## src/rtl/dof_pkg.sv

```systemverilog
// Shared definitions for the decode/operand-fetch stage: control bundle layout,
// bubble constant, load encoding and parameter defaults.
package dof_pkg;

  localparam int DATA_W_DEF = 32;
  localparam int PC_W_DEF   = 16;
  localparam int RA_W_DEF   = 5;
  localparam int IM_W_DEF   = 15;

  localparam logic [1:0] MD_LOAD = 2'b01;

  localparam int MD_W = 2;
  localparam int BS_W = 2;
  localparam int FS_W = 5;
  localparam int SH_W = 5;

  typedef struct packed {
    logic            rw;
    logic            ps;
    logic            mw;
    logic [MD_W-1:0] md;
    logic [BS_W-1:0] bs;
    logic [FS_W-1:0] fs;
    logic [SH_W-1:0] sh;
  } ctrl_t;

  localparam ctrl_t CTRL_BUBBLE = '0;

endpackage

```

## src/rtl/dof_fwd_mux.sv

```systemverilog
// Per-operand source resolver: R0 rule, EX/WB forwarding and producer-match flags.
// Forwarding is only built when DOF_FWD_EN is defined.
module dof_fwd_mux
  import dof_pkg::*;
#(
  parameter int DATA_W = DATA_W_DEF,
  parameter int RA_W   = RA_W_DEF
) (
  input  logic [RA_W-1:0]   src,
  input  logic [DATA_W-1:0] rf_data,
  input  logic              ex_en,
  input  logic [1:0]        ex_md,
  input  logic [RA_W-1:0]   ex_da,
  input  logic [DATA_W-1:0] ex_result,
  input  logic              wb_en,
  input  logic [RA_W-1:0]   wb_da,
  input  logic [DATA_W-1:0] wb_data,
  output logic [DATA_W-1:0] fwd_data,
  output logic              raw_hit,
  output logic              load_hit
);

  logic src_nz;
  logic ex_match;
  logic wb_match;

  assign src_nz   = |src;
  assign ex_match = ex_en & (ex_da == src);
  assign wb_match = wb_en & (wb_da == src);
  assign raw_hit  = src_nz & (ex_match | wb_match);
  assign load_hit = src_nz & ex_match & (ex_md == MD_LOAD);

`ifdef DOF_FWD_EN
  // A load in EX has no data yet, so it must not win the EX slot.
  always_comb begin
    fwd_data = rf_data;
    if (!src_nz)
      fwd_data = '0;
    else if (ex_match && (ex_md != MD_LOAD))
      fwd_data = ex_result;
    else if (wb_match)
      fwd_data = wb_data;
  end
`else
  logic unused_fwd;
  assign unused_fwd = ^{ex_result, wb_data};
  assign fwd_data   = rf_data;
`endif

endmodule

```

## src/rtl/dof_pipe_stage.sv

```systemverilog
// Registered decode/operand-fetch stage with load-use bubble insertion, stall and flush.
// DOF_FWD_EN enables EX/WB forwarding; without it any pending RAW stalls.
module dof_pipe_stage
  import dof_pkg::*;
#(
  parameter int DATA_W = DATA_W_DEF,
  parameter int PC_W   = PC_W_DEF,
  parameter int RA_W   = RA_W_DEF,
  parameter int IM_W   = IM_W_DEF
) (
  input  logic              clk,
  input  logic              reset,
  input  logic              in_valid,
  input  logic [PC_W-1:0]   pc_in,
  input  logic [31:0]       ir_in,
  input  logic [RA_W-1:0]   dec_aa,
  input  logic [RA_W-1:0]   dec_ba,
  input  logic [RA_W-1:0]   dec_da,
  input  logic              dec_rw,
  input  logic              dec_ps,
  input  logic              dec_mw,
  input  logic              dec_ma,
  input  logic              dec_mb,
  input  logic              dec_cs,
  input  logic [1:0]        dec_md,
  input  logic [1:0]        dec_bs,
  input  logic [4:0]        dec_fs,
  input  logic [DATA_W-1:0] adata,
  input  logic [DATA_W-1:0] bdata,
  input  logic              ex_valid,
  input  logic              ex_rw,
  input  logic [1:0]        ex_md,
  input  logic [RA_W-1:0]   ex_da,
  input  logic [DATA_W-1:0] ex_result,
  input  logic              wb_valid,
  input  logic              wb_rw,
  input  logic [RA_W-1:0]   wb_da,
  input  logic [DATA_W-1:0] wb_data,
  input  logic              stall,
  input  logic              flush,
  output logic              hold_fetch,
  output logic              out_valid,
  output logic [RA_W-1:0]   aa,
  output logic [RA_W-1:0]   ba,
  output logic [RA_W-1:0]   da,
  output logic              rw,
  output logic              ps,
  output logic              mw,
  output logic [1:0]        md,
  output logic [1:0]        bs,
  output logic [4:0]        fs,
  output logic [4:0]        sh,
  output logic [DATA_W-1:0] abus,
  output logic [DATA_W-1:0] bbus,
  output logic [PC_W-1:0]   pc_out
);

  typedef struct packed {
    logic              vld;
    logic [RA_W-1:0]   aa;
    logic [RA_W-1:0]   ba;
    logic [RA_W-1:0]   da;
    ctrl_t             ctrl;
    logic [DATA_W-1:0] abus;
    logic [DATA_W-1:0] bbus;
    logic [PC_W-1:0]   pc;
  } stage_t;

  function automatic logic signed [DATA_W-1:0] ext_imm(input logic [IM_W-1:0] imm,
                                                       input logic cs);
    logic signed [DATA_W-1:0] r;
    r = {{(DATA_W-IM_W){cs & imm[IM_W-1]}}, imm};
    return r;
  endfunction

  logic              ex_en;
  logic              wb_en;
  logic [DATA_W-1:0] fwd_a;
  logic [DATA_W-1:0] fwd_b;
  logic              raw_a;
  logic              raw_b;
  logic              ldh_a;
  logic              ldh_b;
  logic              blk_a;
  logic              blk_b;
  logic              hazard;
  logic [DATA_W-1:0] imm_ext;
  logic              unused_ir;
  stage_t            stage_d;
  stage_t            stage_p1;

  assign ex_en     = ex_valid & ex_rw;
  assign wb_en     = wb_valid & wb_rw;
  assign imm_ext   = ext_imm(ir_in[IM_W-1:0], dec_cs);
  assign unused_ir = ^ir_in;

  dof_fwd_mux #(.DATA_W(DATA_W), .RA_W(RA_W)) u_fwd_a (
    .src(dec_aa), .rf_data(adata),
    .ex_en(ex_en), .ex_md(ex_md), .ex_da(ex_da), .ex_result(ex_result),
    .wb_en(wb_en), .wb_da(wb_da), .wb_data(wb_data),
    .fwd_data(fwd_a), .raw_hit(raw_a), .load_hit(ldh_a)
  );

  dof_fwd_mux #(.DATA_W(DATA_W), .RA_W(RA_W)) u_fwd_b (
    .src(dec_ba), .rf_data(bdata),
    .ex_en(ex_en), .ex_md(ex_md), .ex_da(ex_da), .ex_result(ex_result),
    .wb_en(wb_en), .wb_da(wb_da), .wb_data(wb_data),
    .fwd_data(fwd_b), .raw_hit(raw_b), .load_hit(ldh_b)
  );

`ifdef DOF_FWD_EN
  logic unused_raw;
  assign unused_raw = raw_a ^ raw_b;
  assign blk_a      = ldh_a;
  assign blk_b      = ldh_b;
`else
  logic unused_ldh;
  assign unused_ldh = ldh_a ^ ldh_b;
  assign blk_a      = raw_a;
  assign blk_b      = raw_b;
`endif

  // A source only matters when its operand bus actually carries the register.
  assign hazard     = in_valid & ((~dec_ma & blk_a) | (~dec_mb & blk_b));
  assign hold_fetch = ~reset & (hazard | stall);

  always_comb begin
    stage_d      = '0;
    stage_d.ctrl = CTRL_BUBBLE;
    if (!flush && in_valid && !hazard) begin
      stage_d.vld     = 1'b1;
      stage_d.aa      = dec_aa;
      stage_d.ba      = dec_ba;
      stage_d.da      = dec_da;
      stage_d.ctrl.rw = dec_rw;
      stage_d.ctrl.ps = dec_ps;
      stage_d.ctrl.mw = dec_mw;
      stage_d.ctrl.md = dec_md;
      stage_d.ctrl.bs = dec_bs;
      stage_d.ctrl.fs = dec_fs;
      stage_d.ctrl.sh = ir_in[4:0];
      stage_d.abus    = dec_ma ? DATA_W'(pc_in) : fwd_a;
      stage_d.bbus    = dec_mb ? imm_ext : fwd_b;
      stage_d.pc      = pc_in;
    end
  end

  // ---- stage p0 -> p1: flush overrides stall; stall holds everything ----
  always_ff @(posedge clk or posedge reset) begin
    if (reset)
      stage_p1 <= '0;
    else if (flush || !stall)
      stage_p1 <= stage_d;
  end

  assign out_valid = stage_p1.vld;
  assign aa        = stage_p1.aa;
  assign ba        = stage_p1.ba;
  assign da        = stage_p1.da;
  assign rw        = stage_p1.ctrl.rw;
  assign ps        = stage_p1.ctrl.ps;
  assign mw        = stage_p1.ctrl.mw;
  assign md        = stage_p1.ctrl.md;
  assign bs        = stage_p1.ctrl.bs;
  assign fs        = stage_p1.ctrl.fs;
  assign sh        = stage_p1.ctrl.sh;
  assign abus      = stage_p1.abus;
  assign bbus      = stage_p1.bbus;
  assign pc_out    = stage_p1.pc;

endmodule

```

## config.mk

```make
export PLATFORM = ihp-sg13g2
export DESIGN_NAME = dof_pipe_stage
export DESIGN_NICKNAME = d
export VERILOG_FILES = /design/src/rtl/dof_pkg.sv /design/src/rtl/dof_fwd_mux.sv /design/src/rtl/dof_pipe_stage.sv
export SDC_FILE = /design/constraint.sdc
export NUM_CORES = 1
export LEC_CHECK = 0
export BUFFER_PORTS_ARGS = -buffer_cell sg13g2_buf_2
export CORE_ASPECT_RATIO = 1.2
export CORE_MARGIN = 20
export CORE_UTILIZATION = 45
export CTS_CLUSTER_DIAMETER = 100
export DETAILED_ROUTE_END_ITERATION = 10
export HOLD_SLACK_MARGIN = 0.05
export PLACE_DENSITY = 0.85
export REMOVE_ABC_BUFFERS = 1
export SLEW_MARGIN = 20
export SYNTH_ARGS = -nofsm -noshare
export SYNTH_HDL_FRONTEND = slang
export SYNTH_SLANG_ARGS = --single-unit
export TNS_END_PERCENT = 1
```

## constraint.sdc

```tcl
create_clock -name clk -period 3.5 [get_ports clk]
set_clock_uncertainty 0.2 [all_clocks]
set_input_delay 0.35 -clock clk [delete_from_list [all_inputs] [get_ports clk]]
set_output_delay 0.35 -clock clk [all_outputs]
set_load 0.005 [all_outputs]
```

---- After elaboration in Yosys (flattened, before gate mapping) ----
Index checks and enable logic that the tools add are counted.
storage, ports and cells
  output and inout bits ................... 114
  input port bits ......................... 227
  flip-flop bits (word level) ............. 113
operators by class
  bitwise logic cells ..................... 20
  reductions and logical operators ........ 8
  mux-type cells .......................... 3
  equal/unequal tests ..................... 4
operators by type and width
  operator           count
  $mux 113           1
  $mux 32            2
  $eq 5x5->1         4
  $and 1x1->1        13
  $reduce_or 5->1    2
  $or 1x1->1         4
  $logic_not 1->1    3
  $not 1->1          3
  $logic_and 1x1->1  2
  $logic_or 1x1->1   1

---- Logic depth before layout (Yosys ltp) ----
Gate-level depths: netlist of the first run.
  word-level depth ........................ 10
  gate-level depth with buffers ........... 9

---- Hierarchy ----
A second synthesis of the first run with hierarchy kept.
unflattened totals
  cell total of the unflattened synthesis .. 646
  area total of the unflattened synthesis .. 10450.3 µm²
by module, submodules not included
  module          area an instance (µm²)  cells each  seq. area each (µm²)  times used
  dof_pipe_stage  9488.7                  544         5535.7                1
  dof_fwd_mux     480.8                   51          0.0                   2

---- Worst setup path before layout of the first run ----
Ideal clock, no wire load.
  path kind ............................... input to output
  start ................................... input port reset
  end ..................................... output port hold_fetch
  data required time ...................... 2950 ps
  arrival time ............................ 2396 ps
  stages .................................. 4
  setup slack ............................. 554 ps
  cells stage by stage .................... inv_1 -> nand2_1 -> a21oi_1 -> a21o_1
on the way
  cells in the longest elaborated chain, start to end .. 2
ends and longest elaborated chain
  element             line                   text
  start: declaration  dof_pipe_stage.sv:12   input logic reset,
  $not 1->1           dof_pipe_stage.sv:125  assign hold_fetch = ~reset & (hazard | stall);
  $and 1x1->1         dof_pipe_stage.sv:125
  end: declaration    dof_pipe_stage.sv:41   output logic hold_fetch,
No other way between the ends.

---- Worst setup path after layout of the first run ----
  start ................................... input port dec_aa[3]
  end ..................................... register stage_p1 (netlist bit abus[10])
on the way
  cells in the longest elaborated chain, start to end .. 10
  elaborated cells on any way between the ends .. 13
  classes of those cells .................. eq/ne: 2; mux: 1; bitwise: 7; reduce/logical: 3
ends and longest elaborated chain
  element                                line                                  text
  start: declaration                     dof_pipe_stage.sv:16                  input logic [RA_W-1:0] dec_aa,
  $eq 5x5->1, on equally long branches   dof_fwd_mux.sv:28, dof_fwd_mux.sv:29
  $and 1x1->1, on equally long branches  dof_fwd_mux.sv:28, dof_fwd_mux.sv:29
  $or 1x1->1                             dof_fwd_mux.sv:30                     assign raw_hit = src_nz & (ex_match | wb_match);
  $and 1x1->1 (*)                        dof_fwd_mux.sv:30
  $and 1x1->1 (*)                        dof_pipe_stage.sv:124                 assign hazard = in_valid & ((~dec_ma & blk_a) | (~dec_mb & blk_b));
  $or 1x1->1 (*)                         dof_pipe_stage.sv:124
  $and 1x1->1 (*)                        dof_pipe_stage.sv:124
  $logic_not 1->1 (*)                    dof_pipe_stage.sv:130                 if (!flush && in_valid && !hazard) begin
  $logic_and 1x1->1 (*)                  dof_pipe_stage.sv:130
  $mux 113 (*)                           dof_pipe_stage.sv:130
  end signal: assignment                 dof_pipe_stage.sv:153                 stage_p1 <= stage_d;
  end: declaration                       dof_pipe_stage.sv:90                  stage_t stage_p1;
Every way passes the cells marked *; elsewhere a longest branch is shown, timed or not.
A chain may end at the register's enable or synchronous reset.

==> results of run 1 <==
## state kept, by name (all words and copies together), names as in the netlist
name,flops
aa,5
abus,32
ba,5
bbus,32
bs,2
da,5
fs,5
md,2
mw,1
out_valid,1
pc_out,16
ps,1
rw,1
sh,5
## power breakdown
group / internal [uW] / switching [uW]
combinational: 172 / 150
sequential: 1810 / 17.0
clock: 1360 / 539
## metal layers
metal | vias up | global-route usage | part of all wire
Metal1 | 2904 | - | -
Metal2 | 2847 | 0.339 | 0.54
Metal3 | 393 | 0.159 | 0.38
Metal4 | 4 | 0.0104 | 0.087
Metal5 | - | 0 | 0.00038
## cell families (layout without fill, tap and decap cells)
| kind of cell | count (synthesis) | in the layout |
|---|---|---|
| flip-flops | 113 | 113 |
| XOR/XNOR | 20 | 20 |
| AO/OA/AOI/OAI | 167 | 167 |
| buffers and inverters | 93 | 559 |
| AND/OR/NAND/NOR | 178 | 178 |
## final cells by class
type | instances | area [um^2] | share of cell area
flip-flops and latches | 113 | 5540 | 0.362
repair buffers | 442 | 4680 | 0.306
multi-input cells | 365 | 3220 | 0.210
clock buffers | 49 | 1500 | 0.0982
inverters | 53 | 288 | 0.0188
clock inverters | 15 | 81.6 | 0.00533
## metrics by stage
stage	hold slack [ns]	cells	total power [uW]
2_1_floorplan	0.0699	531	1930
3_3_place_gp	0.0699	862	2060
3_5_place_dp	0.0748	862	2070
4_1_cts	0.0501	1036	4030
5_1_grt	0.0603	1037	4150
6_report	0.0522	1037	4050
## worst max-delay path, delay by kind of cell
kind / cells / cell delay, ns
xor+xnor: 1 / 0.10
buf+inv: 5 / 1.09
simple gates: 3 / 0.44
compound gates: 2 / 0.27
## worst paths after layout
kind	to	slack (ns)	cells after the start
max in group asynchronous	abus[17]	2.03	6
min	bbus[2]	0.05	3
min in group asynchronous	abus[5]	0.19	2
min reg2reg	pc_out[1]	0.08	2
max reg2reg	da[2]	2.76	2
max	abus[10]	1.27	11
## repair_timing
action                    CTS  global route
hold endpoints to repair  109             1
hold buffers              110             1
resized for setup           0             0
## placed cells by master, fill, tap and decap left out
| cell type | n |
|---|---|
| sg13g2_buf_1 | 73 |
| sg13g2_xnor2_1 | 16 |
| sg13g2_nand2_1 | 115 |
| sg13g2_buf_8 | 33 |
| sg13g2_a21oi_1 | 51 |
| sg13g2_nor2b_1 | 1 |
| sg13g2_nand2b_1 | 1 |
| sg13g2_buf_2 | 258 |
| sg13g2_nor2_1 | 22 |
| sg13g2_buf_16 | 16 |
| sg13g2_a21o_1 | 1 |
| sg13g2_nor4_1 | 2 |
| sg13g2_and2_1 | 11 |
| sg13g2_dfrbpq_1 | 113 |
| sg13g2_dlygate4sd3_1 | 111 |
| sg13g2_o21ai_1 | 115 |
| sg13g2_xor2_1 | 4 |
| sg13g2_nand2_2 | 1 |
| sg13g2_inv_1 | 68 |
| sg13g2_nor3_1 | 4 |
| sg13g2_nand4_1 | 21 |
==> results.md, run 1 <==
* Standard cell area after detailed placement at 11,900 um^2
* Detailed-routing wirelength on Metal2 at 17.0 mm
* Result of the run: complete, but fails checks
* Portion of netlist area occupied by mux cells at 0
* Drt total wl at 31.6 mm
* Layout Cell Area excl Fill at 15,300 um^2
* Global-route wire length before repair at 45.9 mm
* Hold Path Class: input port to flop
* Unrepaired setup endpoints after global routing: false
* GR Overflow Total at 0
* Final core utilization at 0.748
* Slew at the pin closest to its max-slew limit at 0.434 ns
* Total number of tap cells at 0
* Worst slack at placement at 1.36 ns
* Clock buffers created by TritonCTS at 49
* Top cells by instance count after synthesis: sg13g2_nand2_1 (115), sg13g2_o21ai_1 (115), sg13g2_dfrbpq_1 (113), sg13g2_inv_1 (53), sg13g2_a21oi_1 (51)
* Initial Utilization at 0.462
* Root Buffer: sg13g2_buf_8
* Setup violations, final at 0
* Highest ir drop seen on vdd at 4.55 mV
* Number of max-fanout violations in the final report at 1
* Distinct cells, synth at 20
* Final net count at 1,251
* Remaining routing DRC violations at 0
* Delay contributed by the slowest stage of the critical path at 0.36 ns
* Data required time of the worst path at 3.52 ns
* Site row count at 41
* Main flop type after synthesis: sg13g2_dfrbpq_1
* Compound-cell area share of the yosys netlist at 0.161
* Ports placed on the boundary at 341
* Average vias per placed instance at 5.93
* Metal4 routed wirelength at 2.75 mm
* DP HPWL at 20.4 mm
* Worst R2R Start: da[2]
* Clock transition at path regs at 0.03 ns
* Wire length per cell at 30.5 um
* Post-synthesis cell area at 9450 um^2
* CP Class: input port to flop
* Total of buffers placed on input and output ports at 257
* Mean instance size in the synthesized netlist at 16.6 um^2
* Arrival time at the worst endpoint at 2.25 ns
* Critical Path End Type: flop
* Cell type contributing the most total cell area after synthesis: sg13g2_dfrbpq_1
* Fin worst setup slack at 1.27 ns
* Total routing usage reported by global routing at 0.122
* Fin. max-slew vios at 0
* Insertion delay of the later-clocked pin in the worst-skew pair at 0.35 ns
* Final period demand of the worst path at 2.23 ns
* Main area contributors after synthesis: sg13g2_dfrbpq_1 (59%), sg13g2_o21ai_1 (11%), sg13g2_nand2_1 (8.8%)
* First-pass detailed-route iteration total at 5
* Vias at 6,148
* Most common cell on crit path: sg13g2_buf_1
* Proportion of netlist area held by the largest area contributor at 0.586
* Max-capacitance violation count at 0
* Yosys warning count at 1
* Sequential element share of the synthesized area at 0.586
* Area growth from synthesis to final layout at 62.0%
* Area of the core at 20,500 um^2
* Length of routed Metal3 wiring at 11.9 mm
* Antenna diode count at 0
* Antenna violations before repair at 0
* Via count of the first global-routing pass at 5,911
* Fin crit share at 0.636
* Fraction of final layout cells sized beyond drive strength 1 at 0.297
* List of cells traversed by the critical path: dlygate4sd3_1 -> buf_2 -> xnor2_1 -> nand4_1 -> nor3_1 -> o21ai_1 -> nand4_1 -> buf_1 -> buf_1 -> buf_1 -> o21ai_1
* Largest net degree at the start of global routing at 17
* Number of standard cells after synthesis at 571
* Overall die area at 34,200 um^2
* Worst Setup Start Kind: input port
* Max FO, Critical Path at 8
* Number of clock sinks seen by CTS at 113
* Timing-limited maximum frequency at 449 MHz
* Hold Path Origin: bdata[2]
* Die extent in x at 172 um
* Routability cong. at 0.600
* Post-synthesis simple-gate area fraction at 0.149
* XOR/XNOR Fraction of Synth Area at 0.0307
* Fill cell count at 766
* Final Hold Fails at 0
* Relative max-transition margin at 0.827
* Static Leakage at 0.493 uW
* DRT antenna net count at 0
* Max stage delay cell, worst path: sg13g2_dlygate4sd3_1
* Clock buffer depth at 3
* Clock H-tree levels at 5
* Origin of the worst setup path: dec_aa[3]
* Die Span Y at 199 um
* Initial detailed-routing violation count at 576
* Violated checks: max-fanout violations
* Number of setup buffers added after CTS at 0
* Dominant combinational cell family by area after synthesis: compound AO/OA/AOI/OAI gates
* Flip-flop and latch count after synthesis at 113
* Power Dens Cells at 265 nW/um^2
* TritonCTS clock tree: done
* Accumulated negative setup slack at 0 ns
Note: power is estimated with default switching activity, not from simulation.
==> inputs of run 2 (changes only) <==
==> constraint.sdc (replaced) <==
create_clock -name clk -period 2.15 [get_ports clk]
set_clock_uncertainty 0.2 [all_clocks]
set_input_delay 0.215 -clock clk [delete_from_list [all_inputs] [get_ports clk]]
set_output_delay 0.215 -clock clk [all_outputs]
set_load 0.005 [all_outputs]
==> run 2 against run 1 <==
  * The run still ends with max-fanout violations unresolved
  * Die area did not move
  * Sequential power rose by 62%
  * Register-to-register slack got worse by 1.6 ns
  * Critical path type unchanged
  * Critical endpoint is now bbus[30]
  * Largest cell class unchanged
==> results.md, run 2 (same netlist as run 1, synthesis figures left out) <==
* Result of the run: complete, but fails checks
* Violated checks: max-fanout violations
* Average vias per placed instance at 6.06
* Max stage delay cell, worst path: sg13g2_dlygate4sd3_1
* Final Hold Fails at 0
* Post-cts hold buffer count at 143
* Total instance count after detailed placement at 871
* Global-route wire length before repair at 49.3 mm
* Timing-limited maximum frequency at 495 MHz
* Clock buffers created by TritonCTS at 49
* Highest-count cells in the layout ignoring fill and taps: sg13g2_buf_2 (263), sg13g2_dlygate4sd3_1 (143), sg13g2_nand2_1 (115), sg13g2_o21ai_1 (115), sg13g2_dfrbpq_1 (113)
* Wire length per cell at 32.0 um
* TritonCTS clock tree: done
* Hold-critical path endpoint: abus[27]
* Die extent in x at 172 um
* Final hold slack at 0.0654 ns
* Area growth from synthesis to final layout at 68.9%
* Fraction of final layout cells sized beyond drive strength 1 at 0.294
* Vias at 6,533
* Delay contributed by the slowest stage of the critical path at 0.38 ns
* List of cells traversed by the critical path: dlygate4sd3_1 -> buf_2 -> xnor2_1 -> nand4_1 -> nor3_1 -> o21ai_1 -> nand4_1 -> buf_4 -> buf_2 -> buf_1 -> o21ai_1
* Total of buffers placed on input and output ports at 257
* Internal power at 5490 uW
* Ports placed on the boundary at 341
* Overall power of the completed layout at 6660 uW
* Clock transition at path regs at 0.02 ns
* Power Dens Cells at 417 nW/um^2
* Initial Utilization at 0.462
* Unrepaired setup endpoints after global routing: false
* Arrival time at the worst endpoint at 2.04 ns
* Number of gates resized after CTS at 0
* Die Span Y at 199 um
* DRT antenna net count at 0
* Reg2reg end: abus[18]
* Switching Fraction at 0.176
* Clock power share at 0.466
* Critical Path End Type: flop
* Worst hold path cell count at 4
* Max-capacitance violation count at 0
* Final period demand of the worst path at 2.02 ns
* Most common library cell in the layout ignoring fill and taps: sg13g2_buf_2
* First-pass detailed-route iteration total at 4
* R2r setup slk at 1.11 ns
* Clock buffer depth at 3
* Fin. max-slew vios at 0
* Cells on worst reg2reg path at 3
* Final core utilization at 0.780
* Largest net degree at the start of global routing at 17
* Total routing usage reported by global routing at 0.132
* Fill cell count at 706
* Max FO, Critical Path at 7
* Relative max-transition margin at 0.790
* CP Class: input port to flop
* Static Leakage at 0.469 uW
* Remaining routing DRC violations at 0
* Highest ir drop seen on vdd at 6.41 mV
* Number of setup buffers added after CTS at 0
* Slew at the pin closest to its max-slew limit at 0.527 ns
* Drt total wl at 34.5 mm
* Hold Path Origin: flush
* Final net count at 1,292
* DP HPWL at 20.8 mm
* Routability cong. at 0.602
* Fin crit share at 0.939
* Root Buffer: sg13g2_buf_8
* Site row count at 41
* Number of clock sinks seen by CTS at 113
* Antenna violations before repair at 0
* Net switching power figure at 1170 uW
* Initial detailed-routing violation count at 573
* Number of standard cells in the final layout excluding fillers at 1,078
* Insertion delay of the later-clocked pin in the worst-skew pair at 0.36 ns
* Area of the core at 20,500 um^2
* Data required time of the worst path at 2.17 ns
* Standard cell area after detailed placement at 12,000 um^2
* Setup violations, final at 0
* Share of total power in sequential cells at 0.446
* Total number of tap cells at 0
* Clock H-tree levels at 5
* Via count of the first global-routing pass at 6,185
* GR Overflow Total at 0
* Worst R2R Start: abus[18]
* Number of max-fanout violations in the final report at 1
* Gate power share at 0.087
* Layout Cell Area excl Fill at 16,000 um^2
* Worst Setup Start Kind: input port
* Overall die area at 34,200 um^2
* Antenna diode count at 0
* Hold Path Class: input port to flop
## run 2: area by class of cell
cell class	count	area [um^2]	share of cell area
clock inverters	15	81.6	0.00511
clock buffers	49	1500	0.0942
repair buffers	483	5340	0.334
multi-input cells	365	3220	0.202
inverters	53	288	0.0181
flip-flops and latches	113	5540	0.347
## run 2: worst max-delay path by stage
stage	from	to	slack, ns	cells after the start
after floorplan	in_valid	aa[0]	-1.92	3
after global placement	dec_aa[3]	abus[1]	0.33	10
after detailed placement	dec_ba[4]	abus[1]	0.32	10
after CTS	dec_ba[4]	pc_out[13]	0.30	11
after global routing	dec_aa[3]	bbus[30]	0.12	11
final	dec_aa[3]	bbus[30]	0.13	11
## run 2: critical path: cells and delay by family
family          cells  cell delay (ns)
buf+inv             5             0.97
simple gates        3             0.43
compound gates      2             0.31
xor+xnor            1             0.11
## run 2: per-layer routing
metal / share of wire / vias to the layer above / wire length [um] / track usage
Metal2: 0.52 / 3076 / 18100 / 0.361
Metal1: - / 2982 / - / -
Metal4: 0.12 / 6 / 3980 / 0.0275
Metal3: 0.36 / 469 / 12400 / 0.164
Metal5: 0.00043 / - / 15 / 0.000211
## run 2: per-stage QoR
step | TNS [ns] | setup slack, ns
floorplan | -245.70 | -1.92
global placement | 0 | 0.334
detailed placement | 0 | 0.318
CTS | 0 | 0.300
global route | 0 | 0.124
finish | 0 | 0.131
## run 2: power by group through the flow
stage | Sequential (uW) | Clock (uW) | Combinational [uW]
5_1_grt | 2980 | 3230 | 619
3_3_place_gp | 2990 | 0 | 374
4_1_cts | 2970 | 3100 | 549
6_report | 2970 | 3110 | 580
3_5_place_dp | 2990 | 0 | 384
2_1_floorplan | 3000 | 0 | 148
